### config.mk
export PLATFORM = asap7
export DESIGN_NAME = keypad_scanner_flat
export DESIGN_NICKNAME = d
export VERILOG_FILES = /design/src/rtl/keypad_scanner_pkg.sv /design/src/rtl/keypad_scanner_if.sv /design/src/rtl/keypad_scanner_debounce.sv /design/src/rtl/keypad_scanner.sv /design/src/flat_wrapper.sv
export SDC_FILE = /design/constraint.sdc
export NUM_CORES = 1
export LEC_CHECK = 0
export BUFFER_PORTS_ARGS = -buffer_cell BUFx2_ASAP7_75t_R
export CAP_MARGIN = 25
export CORE_MARGIN = 1
export CORE_UTILIZATION = 55
export CORNER = BC
export DETAILED_ROUTE_END_ITERATION = 12
export PLACE_DENSITY = 0.78
export SETUP_SLACK_MARGIN = 15.0
export SLEW_MARGIN = 20
export SYNTH_ARGS = -nofsm -noshare
export SYNTH_HDL_FRONTEND = slang
export SYNTH_SLANG_ARGS = --single-unit
### constraint.sdc
# times in ps, capacitances in fF
create_clock -name clk -period 250 [get_ports clk]
set_input_delay 50 -clock clk [delete_from_list [all_inputs] [get_ports clk]]
set_output_delay 50 -clock clk [all_outputs]
set_load 3 [all_outputs]
### src/rtl/keypad_scanner_pkg.sv
// Shared types and constants for the 4x4 matrix keypad scanner.
// Internal key state is {none_flag, code}; KEY_NONE has the flag set.
package keypad_scanner_pkg;

    localparam int NUM_ROWS = 4;
    localparam int NUM_COLS = 4;

    typedef logic [3:0] key_code_t;
    typedef logic [4:0] key_state_t;

    localparam key_state_t KEY_NONE = 5'b1_0000;

    typedef enum logic {
        S_DRIVE  = 1'b0,
        S_SAMPLE = 1'b1
    } scan_state_e;

    // KEYMAP[row][col], ascending indices so row 0 / col 0 come first.
    localparam logic [0:3][0:3][3:0] KEYMAP = '{
        '{4'h1, 4'h2, 4'h3, 4'hA},
        '{4'h4, 4'h5, 4'h6, 4'hB},
        '{4'h7, 4'h8, 4'h9, 4'hC},
        '{4'h0, 4'hF, 4'hE, 4'hD}
    };

    function automatic key_state_t key_of(input logic [1:0] row, input logic [1:0] col);
        return {1'b0, KEYMAP[row][col]};
    endfunction

endpackage

### src/rtl/keypad_scanner_if.sv
// CPU-side key event port. key_valid/key_ack form a hold-until-acked handshake:
// key_valid stays high with a stable key_code until a cycle where key_ack=1 and key_valid=1.
interface keypad_scanner_if;
    import keypad_scanner_pkg::*;

    key_code_t key_code;
    logic      key_valid;
    logic      key_ack;
    logic      key_down;
    logic      overrun;

    modport master (
        output key_code,
        output key_valid,
        output key_down,
        output overrun,
        input  key_ack
    );

    modport slave (
        input  key_code,
        input  key_valid,
        input  key_down,
        input  overrun,
        output key_ack
    );

endinterface

### src/rtl/keypad_scanner_debounce.sv
// Accepts a new key state only after DEBOUNCE_SCANS identical full-scan results;
// emits a one-cycle press pulse on none->K and K1->K2 transitions.
module keypad_scanner_debounce
    import keypad_scanner_pkg::*;
#(
    parameter int DEBOUNCE_SCANS = 16
) (
    input  logic       clk,
    input  logic       rst_n,
    input  logic       scan_valid_i,
    input  key_state_t scan_result_i,
    output key_state_t state_o,
    output logic       press_o,
    output logic       key_down_o
);

    localparam int CW = $clog2(DEBOUNCE_SCANS + 1);
    localparam logic [CW-1:0] CMAX = CW'(DEBOUNCE_SCANS);

    key_state_t    prev_q, prev_d;
    key_state_t    state_q, state_d;
    logic [CW-1:0] count_q, count_d;
    logic          press_q, press_d;

    always_comb begin
        prev_d  = prev_q;
        count_d = count_q;
        state_d = state_q;
        press_d = 1'b0;
        if (scan_valid_i) begin
            prev_d = scan_result_i;
            if (scan_result_i == prev_q) begin
                count_d = (count_q == CMAX) ? CMAX : count_q + 1'b1;
            end else begin
                count_d = CW'(1);
            end
            // Release (K->none) updates the state but is not a press.
            if (count_d == CMAX && scan_result_i != state_q) begin
                state_d = scan_result_i;
                press_d = !scan_result_i[4];
            end
        end
    end

    always_ff @(posedge clk or negedge rst_n) begin
        if (!rst_n) begin
            prev_q  <= KEY_NONE;
            count_q <= '0;
            state_q <= KEY_NONE;
            press_q <= 1'b0;
        end else begin
            prev_q  <= prev_d;
            count_q <= count_d;
            state_q <= state_d;
            press_q <= press_d;
        end
    end

    assign state_o    = state_q;
    assign press_o    = press_q;
    assign key_down_o = !state_q[4];

endmodule

### src/rtl/keypad_scanner.sv
// 4x4 keypad scanner: column strobe FSM, row synchronizer, debounce and a
// single-entry key event register read by the CPU.
module keypad_scanner
    import keypad_scanner_pkg::*;
#(
    parameter int SETTLE_CYCLES  = 1000,
    parameter int DEBOUNCE_SCANS = 16
) (
    input  logic              clk,
    input  logic              rst_n,
    input  logic [3:0]        rows_i,
    output logic [3:0]        cols_o,
    output scan_state_e       state_o,
    keypad_scanner_if.master  kif
);

    localparam int SW = $clog2(SETTLE_CYCLES + 1);

    logic [3:0]    rows_meta_q, rows_sync_q;
    scan_state_e   state_q;
    logic [1:0]    col_q;
    logic [3:0]    cols_q;
    logic [SW-1:0] settle_q;
    key_state_t    acc_q;

    key_state_t    col_hit, scan_res;
    logic          scan_vld;

    key_state_t    deb_state;
    logic          press, key_down;

    key_code_t     code_q;
    logic          valid_q, overrun_q;
    logic          ack;

    always_ff @(posedge clk or negedge rst_n) begin
        if (!rst_n) begin
            rows_meta_q <= 4'b1111;
            rows_sync_q <= 4'b1111;
        end else begin
            rows_meta_q <= rows_i;
            rows_sync_q <= rows_meta_q;
        end
    end

    // Lowest row in the current column wins; earlier columns win over later ones.
    always_comb begin
        col_hit = KEY_NONE;
        for (int r = NUM_ROWS - 1; r >= 0; r--) begin
            if (!rows_sync_q[r]) col_hit = key_of(2'(r), col_q);
        end
        scan_res = (col_q != 2'd0 && !acc_q[4]) ? acc_q : col_hit;
        scan_vld = (state_q == S_SAMPLE) && (col_q == 2'(NUM_COLS - 1));
    end

    always_ff @(posedge clk or negedge rst_n) begin
        if (!rst_n) begin
            state_q  <= S_DRIVE;
            col_q    <= 2'd0;
            cols_q   <= 4'b1110;
            settle_q <= '0;
            acc_q    <= KEY_NONE;
        end else begin
            case (state_q)
                S_DRIVE: begin
                    if (settle_q == SW'(SETTLE_CYCLES - 1)) begin
                        state_q  <= S_SAMPLE;
                        settle_q <= '0;
                    end else begin
                        settle_q <= settle_q + 1'b1;
                    end
                end
                S_SAMPLE: begin
                    acc_q   <= scan_res;
                    col_q   <= col_q + 2'd1;
                    cols_q  <= {cols_q[2:0], cols_q[3]};
                    state_q <= S_DRIVE;
                end
                default: state_q <= S_DRIVE;
            endcase
        end
    end

    keypad_scanner_debounce #(
        .DEBOUNCE_SCANS(DEBOUNCE_SCANS)
    ) u_debounce (
        .clk          (clk),
        .rst_n        (rst_n),
        .scan_valid_i (scan_vld),
        .scan_result_i(scan_res),
        .state_o      (deb_state),
        .press_o      (press),
        .key_down_o   (key_down)
    );

    assign ack = kif.key_ack && valid_q;

    // A press coincident with an ack replaces the consumed code without dropping valid.
    always_ff @(posedge clk or negedge rst_n) begin
        if (!rst_n) begin
            code_q    <= '0;
            valid_q   <= 1'b0;
            overrun_q <= 1'b0;
        end else if (press) begin
            if (!valid_q || ack) begin
                code_q  <= deb_state[3:0];
                valid_q <= 1'b1;
                if (ack) overrun_q <= 1'b0;
            end else begin
                overrun_q <= 1'b1;
            end
        end else if (ack) begin
            valid_q   <= 1'b0;
            overrun_q <= 1'b0;
        end
    end

    assign cols_o        = cols_q;
    assign state_o       = state_q;
    assign kif.key_code  = code_q;
    assign kif.key_valid = valid_q;
    assign kif.overrun   = overrun_q;
    assign kif.key_down  = key_down;

endmodule
### src/flat_wrapper.sv
// flat-port wrapper written by rule: the top's interface ports become plain ports
module keypad_scanner_flat import keypad_scanner_pkg::*;
#(
    parameter int SETTLE_CYCLES  = 1000,
    parameter int DEBOUNCE_SCANS = 16
)
  (clk, rst_n, rows_i, cols_o, state_o, kif_key_code, kif_key_valid, kif_key_down, kif_overrun, kif_key_ack);
  keypad_scanner_if kif_i ();
  input  logic clk;
  input  logic rst_n;
  input  logic [3:0] rows_i;
  output logic [3:0] cols_o;
  output scan_state_e state_o;
  output wire logic [$bits(kif_i.key_code)-1:0] kif_key_code;
  output wire logic [$bits(kif_i.key_valid)-1:0] kif_key_valid;
  output wire logic [$bits(kif_i.key_down)-1:0] kif_key_down;
  output wire logic [$bits(kif_i.overrun)-1:0] kif_overrun;
  input wire logic [$bits(kif_i.key_ack)-1:0] kif_key_ack;
  assign kif_key_code = kif_i.key_code;
  assign kif_key_valid = kif_i.key_valid;
  assign kif_key_down = kif_i.key_down;
  assign kif_overrun = kif_i.overrun;
  assign kif_i.key_ack = kif_key_ack;
  keypad_scanner #(.SETTLE_CYCLES(SETTLE_CYCLES), .DEBOUNCE_SCANS(DEBOUNCE_SCANS)) u_core (.clk(clk), .rst_n(rst_n), .rows_i(rows_i), .cols_o(cols_o), .state_o(state_o), .kif(kif_i));
endmodule
### Yosys cells after proc, flatten, opt, wreduce, memory -nomap -nowiden

Cells that the tools add are included.

* register bits after elaboration: 52
* bits in latches: 0
* bits in writable memories: 0
* ROM bits: 0
* input bits: 7
* output and inout bits: 12
* logic and storage cells: 72
* memories kept: 0

* $add $sub $neg: 3
* multipliers: 0
* divide/modulo/power cells: 0
* order comparisons: 1
* equality and inequality tests: 7
* shift operators: 0
* multiplexer cells: 31
* bitwise logic cells: 2
* reduce and logical (&&, ||, !) cells: 14

Operators by type and width (count)
* $mux 5: 8
* $bmux 4 s2: 4
* $mux 4: 8
* $add 10x1->10 const B: 1
* $eq 10x10->1 const B: 1
* $eq 5x5->1 const B: 2
* $mux 10: 1
* $mux 1: 9
* $reduce_and 2->1: 3
* $add 5x1->5 const B: 1
* $eq 5x5->1: 1
* $ne 5x5->1: 1
* $logic_and 1x1->1: 4
* $logic_not 1->1: 4
* $reduce_bool 2->1: 2
* $ge 3x3->1 const B: 1
* $not 2->3: 1
* $add 2x1->2 const B: 1
* $eq 2x2->1 const B: 1
* $ne 2x1->1 const B: 1
* $pmux 1 s2: 1
* $logic_or 1x1->1: 1
* $not 1->1: 1

### Depth between registers and ports, before layout

Gate-level depths: netlist (run 1).

* word-level depth: 16
* gate-level depth with buffers: 11
* mapped depth without buffers: 8

### Hierarchy

Synthesis (run 1) repeated with hierarchy kept, for this count alone.

* cell total of the unflattened synthesis: 260
* area total of the unflattened synthesis: 38.520 um^2

Modules (own cells, without submodules)
* keypad_scanner: instances 1, cells each 168, area each 24.932 um^2, sequential area each 13.647 um^2
* keypad_scanner_debounce: instances 1, cells each 92, area each 13.589 um^2, sequential area each 6.065 um^2

### Worst setup path before layout (run 1)

OpenSTA, ideal clock, no wires.

* path type: register to register
* from: register u_core.col_q[1]
* to: register u_core.u_debounce.count_q[4]
* arrival time: 238.0 ps
* required time: 234.7 ps
* slack: -3.2 ps
* cell stages (with the launch flop): 11
* clock period less this slack: 253.2 ps
* cell sequence: DFFASRHQNx1 > BUFx3 > AND2x2 > AND3x1 > OA21x2 > AO32x1 > OAI22x1 > OR2x2 > BUFx2 > OR5x1 > OAI21x1

* word-level cells in the longest chain between the ends: 12

Ends and longest elaborated chain
* start, declared: RTL line keypad_scanner.sv:21 `logic [1:0] col_q;`
* start signal, assigned: RTL line keypad_scanner.sv:75 `col_q <= col_q + 2'd1;`
* $not 2->3 (implied by the code): RTL line keypad_scanner_pkg.sv:27 `return {1'b0, KEYMAP[row][col]};`
* $bmux 4 s2: RTL line keypad_scanner_pkg.sv:27
* $mux 4 (implied by the code) (2 in series): RTL line keypad_scanner_pkg.sv:27
* $mux 5 (4 in series): RTL line keypad_scanner.sv:50 `if (!rows_sync_q[r]) col_hit = key_of(2'(r), col_q);`
* $mux 5: RTL line keypad_scanner.sv:52 `scan_res = (col_q != 2'd0 && !acc_q[4]) ? acc_q : col_hit;`
* $eq 5x5->1: RTL line keypad_scanner_debounce.sv:32 `if (scan_result_i == prev_q) begin`
* $mux 5: RTL line keypad_scanner_debounce.sv:32
* $mux 5: RTL line keypad_scanner_debounce.sv:30 `if (scan_valid_i) begin`
* end signal, assigned: RTL line keypad_scanner_debounce.sv:53 `count_q <= count_d;`
* end, declared: RTL line keypad_scanner_debounce.sv:22 `logic [CW-1:0] count_q, count_d;`

Several ways; a longest one is shown, not always the timed one. The select of a mux whose other input is x is not followed.
A chain may end at the register's enable or synchronous reset.

### Worst setup path after layout (run 1)

* from: register u_core.col_q[1]
* to: register u_core.u_debounce.state_q[3] (netlist: u_core.u_debounce.state_o[3])

* word-level cells in the longest chain between the ends: 15

Ends and longest elaborated chain
* $not 2->3 (implied by the code): RTL line keypad_scanner_pkg.sv:27
* $bmux 4 s2: RTL line keypad_scanner_pkg.sv:27
* $mux 4 (implied by the code) (2 in series): RTL line keypad_scanner_pkg.sv:27
* $mux 5 (4 in series): RTL line keypad_scanner.sv:50
* $mux 5: RTL line keypad_scanner.sv:52
* $eq 5x5->1: RTL line keypad_scanner_debounce.sv:32
* $mux 5: RTL line keypad_scanner_debounce.sv:32
* $mux 5: RTL line keypad_scanner_debounce.sv:30
* $eq 5x5->1: RTL line keypad_scanner_debounce.sv:38 `if (count_d == CMAX && scan_result_i != state_q) begin`
* $logic_and 1x1->1: RTL line keypad_scanner_debounce.sv:38
* $reduce_and 2->1 (no line)
* end signal, assigned: RTL line keypad_scanner_debounce.sv:54 `state_q <= state_d;`
* end, declared: RTL line keypad_scanner_debounce.sv:21 `key_state_t state_q, state_d;`

Several ways; a longest one is shown, not always the timed one. The select of a mux whose other input is x is not followed.

==> results.cfg, run 1 <==
[timing]
rsz0062_at_grt = yes
setup_viol = 6
tightestPinTransition_ps = 120
slew_viol_final = 0
min_period_ps = 254
min_period_over_period_pct = 102
hold-worst-slack_ps = 12.4
slew_headroom_pct = 62.5
setup_ws_ps = -4.40
fmax_mhz = 3930
finalHoldViolCount = 0
final.setup_skew_ps = 5.50

[pwr]
power.leakage_nw = 27.8
peakVddDrop_uv = 2940
clockPowerShare_pct = 37.8
power_density_nw_per_um2 = 7930
p_switching_mw = 0.140
internal_power_mw = 0.271
power_frac_comb_pct = 14.2
seq_power_share_pct = 48.0
switching_share_pct = 34.1

[placement]
place_congestion = 0.544
dp_hpwl_um = 536
port_buffers = 18
placed_area_sq_um = 49.2

[cts]
h-tree-depth = 2
cts.sinks = 52
root_buffer = BUFx2
cts_buffers = 5
cts_buffer_depth = 2
clk_latency_ps = 44
cts_tree = built
path_clk_slew_ps = 36

[cells_and_area]
stdcell_area_sq_um = 51.9
area_growth_pct = 18.6
antennaDiodeCount = 0
finalNetCount = 401
drive_gt1_share_pct = 35.2

[die]
ios = 19
die-area_sq_um = 119
fp.dieH_um = 10.9
core_region_area_sq_um = 76.5
initial_utilization_pct = 57.2
die_w_um = 10.9
rows = 32

[routing]
drtAntennaViolNets = 0
drc = 0
viasPerCell = 6.61
wirelength_um = 737
drtIter0Drc = 81
vias = 3033
wl_per_cell_um = 1.61
first_pass_iters = 4

[yosys]
netlist_area_sq_um = 43.8
synth_cell_types = 39
yosysMostFrequentCell = DFFASRHQNx1
yosysWarnings = 1
synthCells = 297
ys_dominant_reg_cell = DFFASRHQNx1
synth.top_cell.area_share_pct = 45.1
synth-seq-cells = 52
synth.top_cells.by_count = DFFASRHQNx1, INVx1, OA21x2
async_flop_share_pct = 100
synth_area_leaders = DFFASRHQNx1, OA21x2, NAND2x1
yosys.area.top_type = DFFASRHQNx1
syn_avg_cell_area_sq_um = 0.147
ys_seq_area_share_pct = 45.1

[worst_setup_path]
crit_path_end_kind = flop
crit_type = flop to flop
start_kind = flop
required_ps = 280
arrival_ps = 285
crit_fanout = 6

[global_route]
grt_usage_pct = 7.82
grt_pass1_vias = 2817
grt_overflow = 0
grt_pass1_wl_mm = 1.26
grt_max_degree = 29

[hold_path]
hp-class = primary input to flop

[run_status]
status = complete, but fails checks
violations = setup timing

[flow_run]
maxCapViolCount = 0
[kinds of logic after synthesis]
family,Yosys count,share of synthesized area [%]
AOI/OAI and AO/OA,85,22.6
xor gates and xnor gates,12,4.40
buffers and inverters,48,6.70
DFF,52,45.1
other,1,0.100
and+or+nand+nor,99,21.2
[area by class of cell]
| cell class | count | area (sq um) |
|---|---|---|
| well taps | 64 | 1.87 |
| fillers | 413 | 24.6 |
| clock buffers | 6 | 0.539 |
| multi-input cells | 196 | 21.2 |
| clock inverters | 2 | 0.175 |
| tie cells | 52 | 2.27 |
| flip-flops and latches | 52 | 19.7 |
| repair buffers | 54 | 4.68 |
| inverters | 33 | 1.47 |
[worst paths after layout]
| check | start | endpoint | slack, ps | cells past startpoint |
|---|---|---|---|---|
| worst max-delay path | u_core.col_q[1]$_DFFE_PN0P_ | u_core.u_debounce.state_o[3]$_DFFE_PN0P_ | -4 | 9 |
| worst min-delay path | kif_key_ack | u_core.kif.key_valid$_DFFE_PN0P_ | 12 | 2 |
| worst max register to register | u_core.col_q[1]$_DFFE_PN0P_ | u_core.u_debounce.state_o[3]$_DFFE_PN0P_ | -4 | 9 |
| worst min register to register | u_core.rows_meta_q[2]$_DFF_PN1_ | u_core.rows_sync_q[2]$_DFF_PN1_ | 31 | 1 |
| max in group asynchronous | rst_n | u_core.u_debounce.count_q[1]$_DFFE_PN0P_ | 165 | 2 |
| min in group asynchronous | rst_n | u_core.u_debounce.count_q[2]$_DFFE_PN0P_ | 13 | 1 |
[flip-flops by register name, summed over array words and instances (netlist names), 2 cells and up]
register / cells
u_core.settle_q: 10
u_core.acc_q: 5
u_core.u_debounce.count_q: 5
u_core.u_debounce.prev_q: 5
u_core.u_debounce.state_o: 5
u_core.cols_o: 4
u_core.kif.key_code: 4
u_core.rows_meta_q: 4
u_core.rows_sync_q: 4
u_core.col_q: 2
[repair_timing]
action	CTS	global route
hold buffers	0	4
pin swaps	10	5
cloned	2	0
resized for setup	3	4
setup endpoints to repair	11	11
hold endpoints to repair	0	4
setup buffers	13	2
[critical path: stages, from the launching register on]
cell,delay [ps]
DFFASRHQNx1,60
BUFx6f,22
AND3x1,16
AO21x1,18
OA211x2,25
AO221x1,24
OAI22x1,14
OR2x2,24
OR3x1,19
OA21x2,17
[power groups by stage]
stage | combinational, mW | sequential [mW] | clock (mW)
CTS | 0.0557 | 0.198 | 0.157
global route | 0.0617 | 0.198 | 0.165
floorplan | 0.0402 | 0.204 | 0
global placement | 0.0543 | 0.204 | 0
finish | 0.0585 | 0.198 | 0.156
detailed placement | 0.0546 | 0.204 | 0
[metrics by stage]
stage / worst slack, ps / setup TNS, ps / instances / utilization [%] / power [mW]
6_report: -4.40 / -21.9 / 459 / 67.8 / 0.412
5_1_grt: -9.80 / -70.6 / 459 / 67.8 / 0.424
4_1_cts: -2.01 / -9.21 / 453 / 67.1 / 0.411
3_5_place_dp: 0.595 / 0 / 430 / 64.3 / 0.258
3_3_place_gp: 2.76 / 0 / 430 / 64.3 / 0.258
2_1_floorplan: 2.12 / 0 / 348 / - / 0.244
[layout by cell type (no fill, tap or decap), drive strengths merged, types with 7 or more instances in the layout]
cell type,n
INV,35
AND3,7
OAI21,10
NOR2,15
NAND2,25
AO21,12
OA21,29
BUF,60
OR3,19
XOR2,7
AND2,14
DFFASRHQN,52
TIEHI,52
AOI21,11
[metal layers]
metal | global-route usage [%] | part of all wire [%] | wire, um
M6 | 0 | 0 | 0
M3 | 16.7 | 52 | 381
M7 | 0 | 0 | 0
M4 | 2.01 | 9.4 | 69
M2 | 18.1 | 38 | 277
M5 | 1.11 | 1.1 | 8
Note: power is estimated with default switching activity, not from simulation.
==> run 2, diff against run 1 <==
--- a/config.mk
+++ b/config.mk
@@ -8,12 +8,14 @@
 export BUFFER_PORTS_ARGS = -buffer_cell BUFx2_ASAP7_75t_R
 export CAP_MARGIN = 25
 export CORE_MARGIN = 1
-export CORE_UTILIZATION = 55
+export CORE_UTILIZATION = 54
 export CORNER = BC
 export DETAILED_ROUTE_END_ITERATION = 12
-export PLACE_DENSITY = 0.78
+export PLACE_DENSITY = 0.77
 export SETUP_SLACK_MARGIN = 15.0
 export SLEW_MARGIN = 20
 export SYNTH_ARGS = -nofsm -noshare
 export SYNTH_HDL_FRONTEND = slang
+export SYNTH_HIERARCHICAL = 1
+export SYNTH_MINIMUM_KEEP_SIZE = 0
 export SYNTH_SLANG_ARGS = --single-unit
==> results.cfg, run 2 <==
[worst_setup_path]
r2r-end = u_core/u_debounce/count_q[3]$_DFFE_PN0P_
crit_fanout = 7
cp-startpoint = u_core/col_q[1]$_DFFE_PN0P_
r2r_cells = 10
worstSetupEndpoint = u_core/u_debounce/count_q[3]$_DFFE_PN0P_
arrival_ps = 312
crit_path_end_kind = flop
start_kind = flop
crit_type = flop to flop
rrSetupSlack_ps = -34
reg2reg_from = u_core/col_q[1]$_DFFE_PN0P_
required_ps = 278

[timing]
final.setup_skew_ps = 4.28
rsz0062_at_grt = yes
hold-worst-slack_ps = 3.22
slew_viol_final = 0
setup_ws_ps = -34.4
setup_viol = 11
slew_headroom_pct = 65.0
tightestPinTransition_ps = 112
fmax_mhz = 3520
min_period_ps = 284
finalHoldViolCount = 0
min_period_over_period_pct = 114

[cts]
h-tree-depth = 2
clk_latency_ps = 42
path_clk_slew_ps = 33
cts.sinks = 52
root_buffer = BUFx2
cts_buffers = 5
hold_buffers = 0
cts_buffer_depth = 2
cts_tree = built

[die]
die-area_sq_um = 109
core_region_area_sq_um = 67.8
ios = 19
initial_utilization_pct = 56.8
die_w_um = 10.4
fp.dieH_um = 10.4
rows = 30

[cells_and_area]
largest_register = u_core/settle_q
drive_gt1_share_pct = 29.7
stdcell_area_sq_um = 46.3
finalNetCount = 359
area_growth_pct = 20.3
final_cell_mix = DFFASRHQNx1, TIEHIx1, INVx1
antennaDiodeCount = 0
largest_register_ffs = 10

[placement]
placed_area_sq_um = 44.8
port_buffers = 18
dp_hpwl_um = 436
place_congestion = 0.576

[routing]
dr_wl_m4_um = 36
wl_m2_um = 213
viasPerCell = 5.91
route.m3.wl_um = 302
drc = 0
top_layer_used = M5
vias = 2439
wl_per_cell_um = 1.36
drtIter0Drc = 53
wirelength_um = 563
first_pass_iters = 2
drtAntennaViolNets = 0

[pwr]
internal_power_mw = 0.278
clockPowerShare_pct = 40.5
power_frac_comb_pct = 10.2
peakVddDrop_uv = 2970
p_switching_mw = 0.122
switching_share_pct = 30.5
seq_power_share_pct = 49.4
power_density_nw_per_um2 = 8630
power.leakage_nw = 24.9

[yosys]
synthCells = 260
synth_area_leaders = DFFASRHQNx1, OA21x2, AO21x1
ys_dominant_reg_cell = DFFASRHQNx1
yosysWarnings = 34
ys_seq_area_share_pct = 51.2
async_flop_share_pct = 100
synth_cell_types = 32
syn_avg_cell_area_sq_um = 0.148
yosys.area.top_type = DFFASRHQNx1
synth.top_cells.by_count = DFFASRHQNx1, INVx1, AO21x1
yosysMostFrequentCell = DFFASRHQNx1
synth.top_cell.area_share_pct = 51.2
synth-seq-cells = 52
netlist_area_sq_um = 38.5

[global_route]
grt_pass1_vias = 2236
grt_pass1_wl_um = 968
grt_overflow = 0
grt_max_degree = 29
grt_usage_pct = 6.66

[run_status]
status = complete, but fails checks
violations = setup timing

[hold_path]
hp-class = primary input to flop
whs_path_depth = 1

[flow_run]
maxCapViolCount = 0
==> run 2: changes by cell type in the layout (fill, tap and decap cells not counted), moves of 5 or more <==
| cell | delta |
|---|---|
| OR3x1 | -6 |
| AOI21x1 | -9 |
| BUFx3 | -5 |
| OA21x2 | -7 |
| OAI21x1 | -7 |
| BUFx2 | -5 |
| AND2x2 | -10 |
| INVx1 | +6 |
| AND3x1 | +10 |
| AO21x1 | +11 |
| XNOR2x1 | +5 |
==> run 2: layer usage <==
metal / vias up / track usage (%)
M1: 971 / -
M5: 0 / 1.60
M4: 10 / 2.13
M6: 0 / 0
M3: 92 / 14.4
M7: - / 0
M2: 1366 / 14.2
==> run 2: area by class of cell <==
cell class	instances	area, sq um
Clock inverter	1	0.0729
Tap cell	60	1.75
Multi-Input combinational cell	158	16.3
Clock buffer	7	0.714
Tie cell	52	2.27
Inverter	40	1.82
Fill cell	358	21.4
Sequential cell	52	19.7
Timing Repair Buffer	43	3.73
==> run 2: logic make-up after synthesis <==
| logic type | Yosys count | share of synthesized area [%] |
|---|---|---|
| compound gates | 58 | 15.1 |
| xor+xnor | 16 | 6.85 |
| buf+inv | 48 | 6.66 |
| flops | 52 | 51.2 |
| simple gates | 84 | 20.0 |
| other cells | 2 | 0.227 |
==> run 2: worst max-delay path, stage by stage (launching register included) <==
cell and delay, ps:
DFFASRHQNx1 63, INVx2 12, BUFx3 16, AO21x1 16, OR3x1 22, AO22x2 22
XNOR2x1 15, OR5x1 42, OR2x2 21, OR4x2 31, AOI21x1 10
==> run 2: how the worst min path moves through the flow <==
| stage | start | endpoint |
|---|---|---|
| finish | rows_i[0] | u_core/rows_meta_q[0]$_DFF_PN1_ |
| global route | rows_i[3] | u_core/rows_meta_q[3]$_DFF_PN1_ |
| CTS | rows_i[0] | u_core/rows_meta_q[0]$_DFF_PN1_ |
| detailed placement | u_core/rows_meta_q[0]$_DFF_PN1_ | u_core/rows_sync_q[0]$_DFF_PN1_ |
| global placement | u_core/rows_meta_q[3]$_DFF_PN1_ | u_core/rows_sync_q[3]$_DFF_PN1_ |
| floorplan | rst_n | u_core/acc_q[4]$_DFFE_PN1P_ |
==> run 2: repair_timing <==
action,in CTS,in global routing
resized for setup,2,4
cloned,0,0
setup endpoints to repair,11,11
setup buffers,3,2
pin swaps,4,12
==> run 2: power groups by stage <==
stage | Clock, mW | Sequential, mW | Combinational (mW)
2_1_floorplan | 0 | 0.204 | 0.0243
3_3_place_gp | 0 | 0.204 | 0.0378
3_5_place_dp | 0 | 0.204 | 0.0380
4_1_cts | 0.166 | 0.197 | 0.0392
5_1_grt | 0.172 | 0.198 | 0.0428
6_report | 0.162 | 0.197 | 0.0406
==> run 2: per-stage QoR <==
step | setup TNS [ps] | utilization, % | power (mW) | cells | worst slack [ps]
final | -292 | 68.4 | 0.400 | 413 | -34.4
after floorplan | -151 | - | 0.228 | 310 | -28.2
after global routing | -374 | 68.4 | 0.412 | 413 | -43.3
after detailed placement | -217 | 66.1 | 0.242 | 400 | -30.2
after global placement | -190 | 66.1 | 0.241 | 400 | -27.1
after CTS | -296 | 67.8 | 0.402 | 411 | -36.5
==> run 3, diff against run 2 <==
--- a/config.mk
+++ b/config.mk
@@ -5,13 +5,13 @@
 export SDC_FILE = /design/constraint.sdc
 export NUM_CORES = 1
 export LEC_CHECK = 0
-export BUFFER_PORTS_ARGS = -buffer_cell BUFx2_ASAP7_75t_R
 export CAP_MARGIN = 25
 export CORE_MARGIN = 1
-export CORE_UTILIZATION = 54
+export CORE_UTILIZATION = 57
 export CORNER = BC
 export DETAILED_ROUTE_END_ITERATION = 12
-export PLACE_DENSITY = 0.77
+export DONT_BUFFER_PORTS = 1
+export PLACE_DENSITY = 0.78
 export SETUP_SLACK_MARGIN = 15.0
 export SLEW_MARGIN = 20
 export SYNTH_ARGS = -nofsm -noshare
==> results.cfg, run 3 (same netlist as run 2, synthesis figures left out) <==
[worst_setup_path]
crit_fanout = 6
arrival_ps = 323
crit_type = flop to flop
crit_path_end_kind = flop
max_stage_delay_ps = 61
cp_slowest_cell = DFFASRHQNx1
required_ps = 291
start_kind = flop
path_cells = BUFx3 -> OR3x1 -> NAND2x1 -> AND3x1 -> AO21x2 -> BUFx6f -> XNOR2x2 -> OR5x1 -> OA21x2 -> BUFx6f -> AND3x1 -> AO21x1

[timing]
fmax_mhz = 3540
tightestPinTransition_ps = 179
final.setup_skew_ps = 4.84
min_period_ps = 282
slew_headroom_pct = 44.1
rsz0062_at_grt = yes
finalHoldViolCount = 0
hold-worst-slack_ps = 3.47
min_period_over_period_pct = 113
slew_viol_final = 0
setup_ws_ps = -32.1
setup_viol = 11

[die]
rows = 30
fp.dieH_um = 10.2
core_region_area_sq_um = 66.0
die-area_sq_um = 104
ios = 19
die_w_um = 10.2
initial_utilization_pct = 58.3

[cells_and_area]
largest_register_ffs = 10
largest_register = u_core/settle_q
finalNetCount = 347
final_cells = 400
drive_gt1_share_pct = 26.8
area_growth_pct = 17.6
antennaDiodeCount = 0
final_cell_mix = DFFASRHQNx1, TIEHIx1, INVx1
n_fill_cell = 341
post-route-util_pct = 68.6

[routing]
wirelength_um = 569
drc = 0
wl_per_cell_um = 1.42
vias = 2451
first_pass_iters = 3
wl_m2_um = 210
drtIter0Drc = 52
route.m3.wl_um = 305
viasPerCell = 6.13
drtAntennaViolNets = 0
dr_wl_m4_um = 42

[cts]
root_buffer = BUFx2
cts_tree = built
cts.sinks = 52
h-tree-depth = 2
path_clk_slew_ps = 32
cts_buffers = 5
cts_buffer_depth = 2
clk_latency_ps = 42

[flow_run]
maxCapViolCount = 0

[pwr]
peakVddDrop_uv = 2520
power.leakage_nw = 24.1
power_density_nw_per_um2 = 8110
total_power_mw = 0.367

[placement]
place_congestion = 0.551
port_buffers = 0
dp.cells = 382
dp_hpwl_um = 425

[hold_path]
hp-class = primary input to flop

[global_route]
grt_overflow = 0
grt_usage_pct = 7.32
grt_pass1_vias = 2307
grt_max_degree = 53
grt_pass1_wl_um = 978

[run_status]
violations = setup timing
status = complete, but fails checks
## run 3: path summary, 6_finish.rpt
check | slack (ps) | start | end | cells after the start
worst max register to register | -32 | u_core/col_q[1]$_DFFE_PN0P_ | u_core/u_debounce/state_o[4]$_DFFE_PN1P_ | 12
worst min-delay path | 3 | rows_i[3] | u_core/rows_meta_q[3]$_DFF_PN1_ | 1
worst max-delay path | -32 | u_core/col_q[1]$_DFFE_PN0P_ | u_core/u_debounce/state_o[4]$_DFFE_PN1P_ | 12
worst min register to register | 31 | u_core/rows_meta_q[0]$_DFF_PN1_ | u_core/rows_sync_q[0]$_DFF_PN1_ | 1
max in group asynchronous | 140 | rst_n | u_core/u_debounce/state_o[4]$_DFFE_PN1P_ | 1
min in group asynchronous | 40 | rst_n | u_core/settle_q[5]$_DFFE_PN0N_ | 1
## run 3: layout make-up
type / instances / area (sq um) / area share [%]
flip-flops and latches: 52 / 19.7 / 43.5
multi-input cells: 158 / 16.3 / 35.9
repair buffers: 31 / 2.99 / 6.60
tie cells: 52 / 2.27 / 5.02
inverters: 40 / 1.82 / 4.02
well taps: 60 / 1.75 / 3.86
clock buffers: 5 / 0.365 / 0.804
clock inverters: 2 / 0.146 / 0.322
## run 3: timing repair
item	4_1_cts	5_1_grt
setup buffers	4	2
setup endpoints to repair	11	11
endpoints found under the hold margin	56	0
hold buffers	5	0
pin swaps	10	16
resized for setup	3	3
## run 3: power breakdown
part	internal, mW	switching [mW]
Combinational	0.0168	0.0236
Sequential	0.196	0.00214
Clock	0.0322	0.0971
Total	0.245	0.123
## run 3: worst max-delay path, delay by kind of cell (launching register included)
family                 cells  cell delay (ps)
AND/OR/NAND/NOR            5               91
flip-flops                 1               61
AO/OA/AOI/OAI              3               54
buffers and inverters      3               50
XOR/XNOR                   1               24
## run 3: routing by layer
layer	share of wire (%)	global-route usage, %
M7	0	0
M6	0	0
M5	1.9	1.83
M4	7.4	2.48
M3	54	16.0
M2	37	15.3
## run 3: through the flow
| step | cell area, sq um | setup TNS (ps) | worst slack (ps) |
|---|---|---|---|
| floorplan | 40.8 | -151 | -28.2 |
| global placement | 43.6 | -190 | -27.2 |
| detailed placement | 43.6 | -221 | -30.7 |
| CTS | 45.0 | -271 | -32.7 |
| global route | 45.3 | -346 | -38.6 |
| finish | 45.3 | -280 | -32.1 |
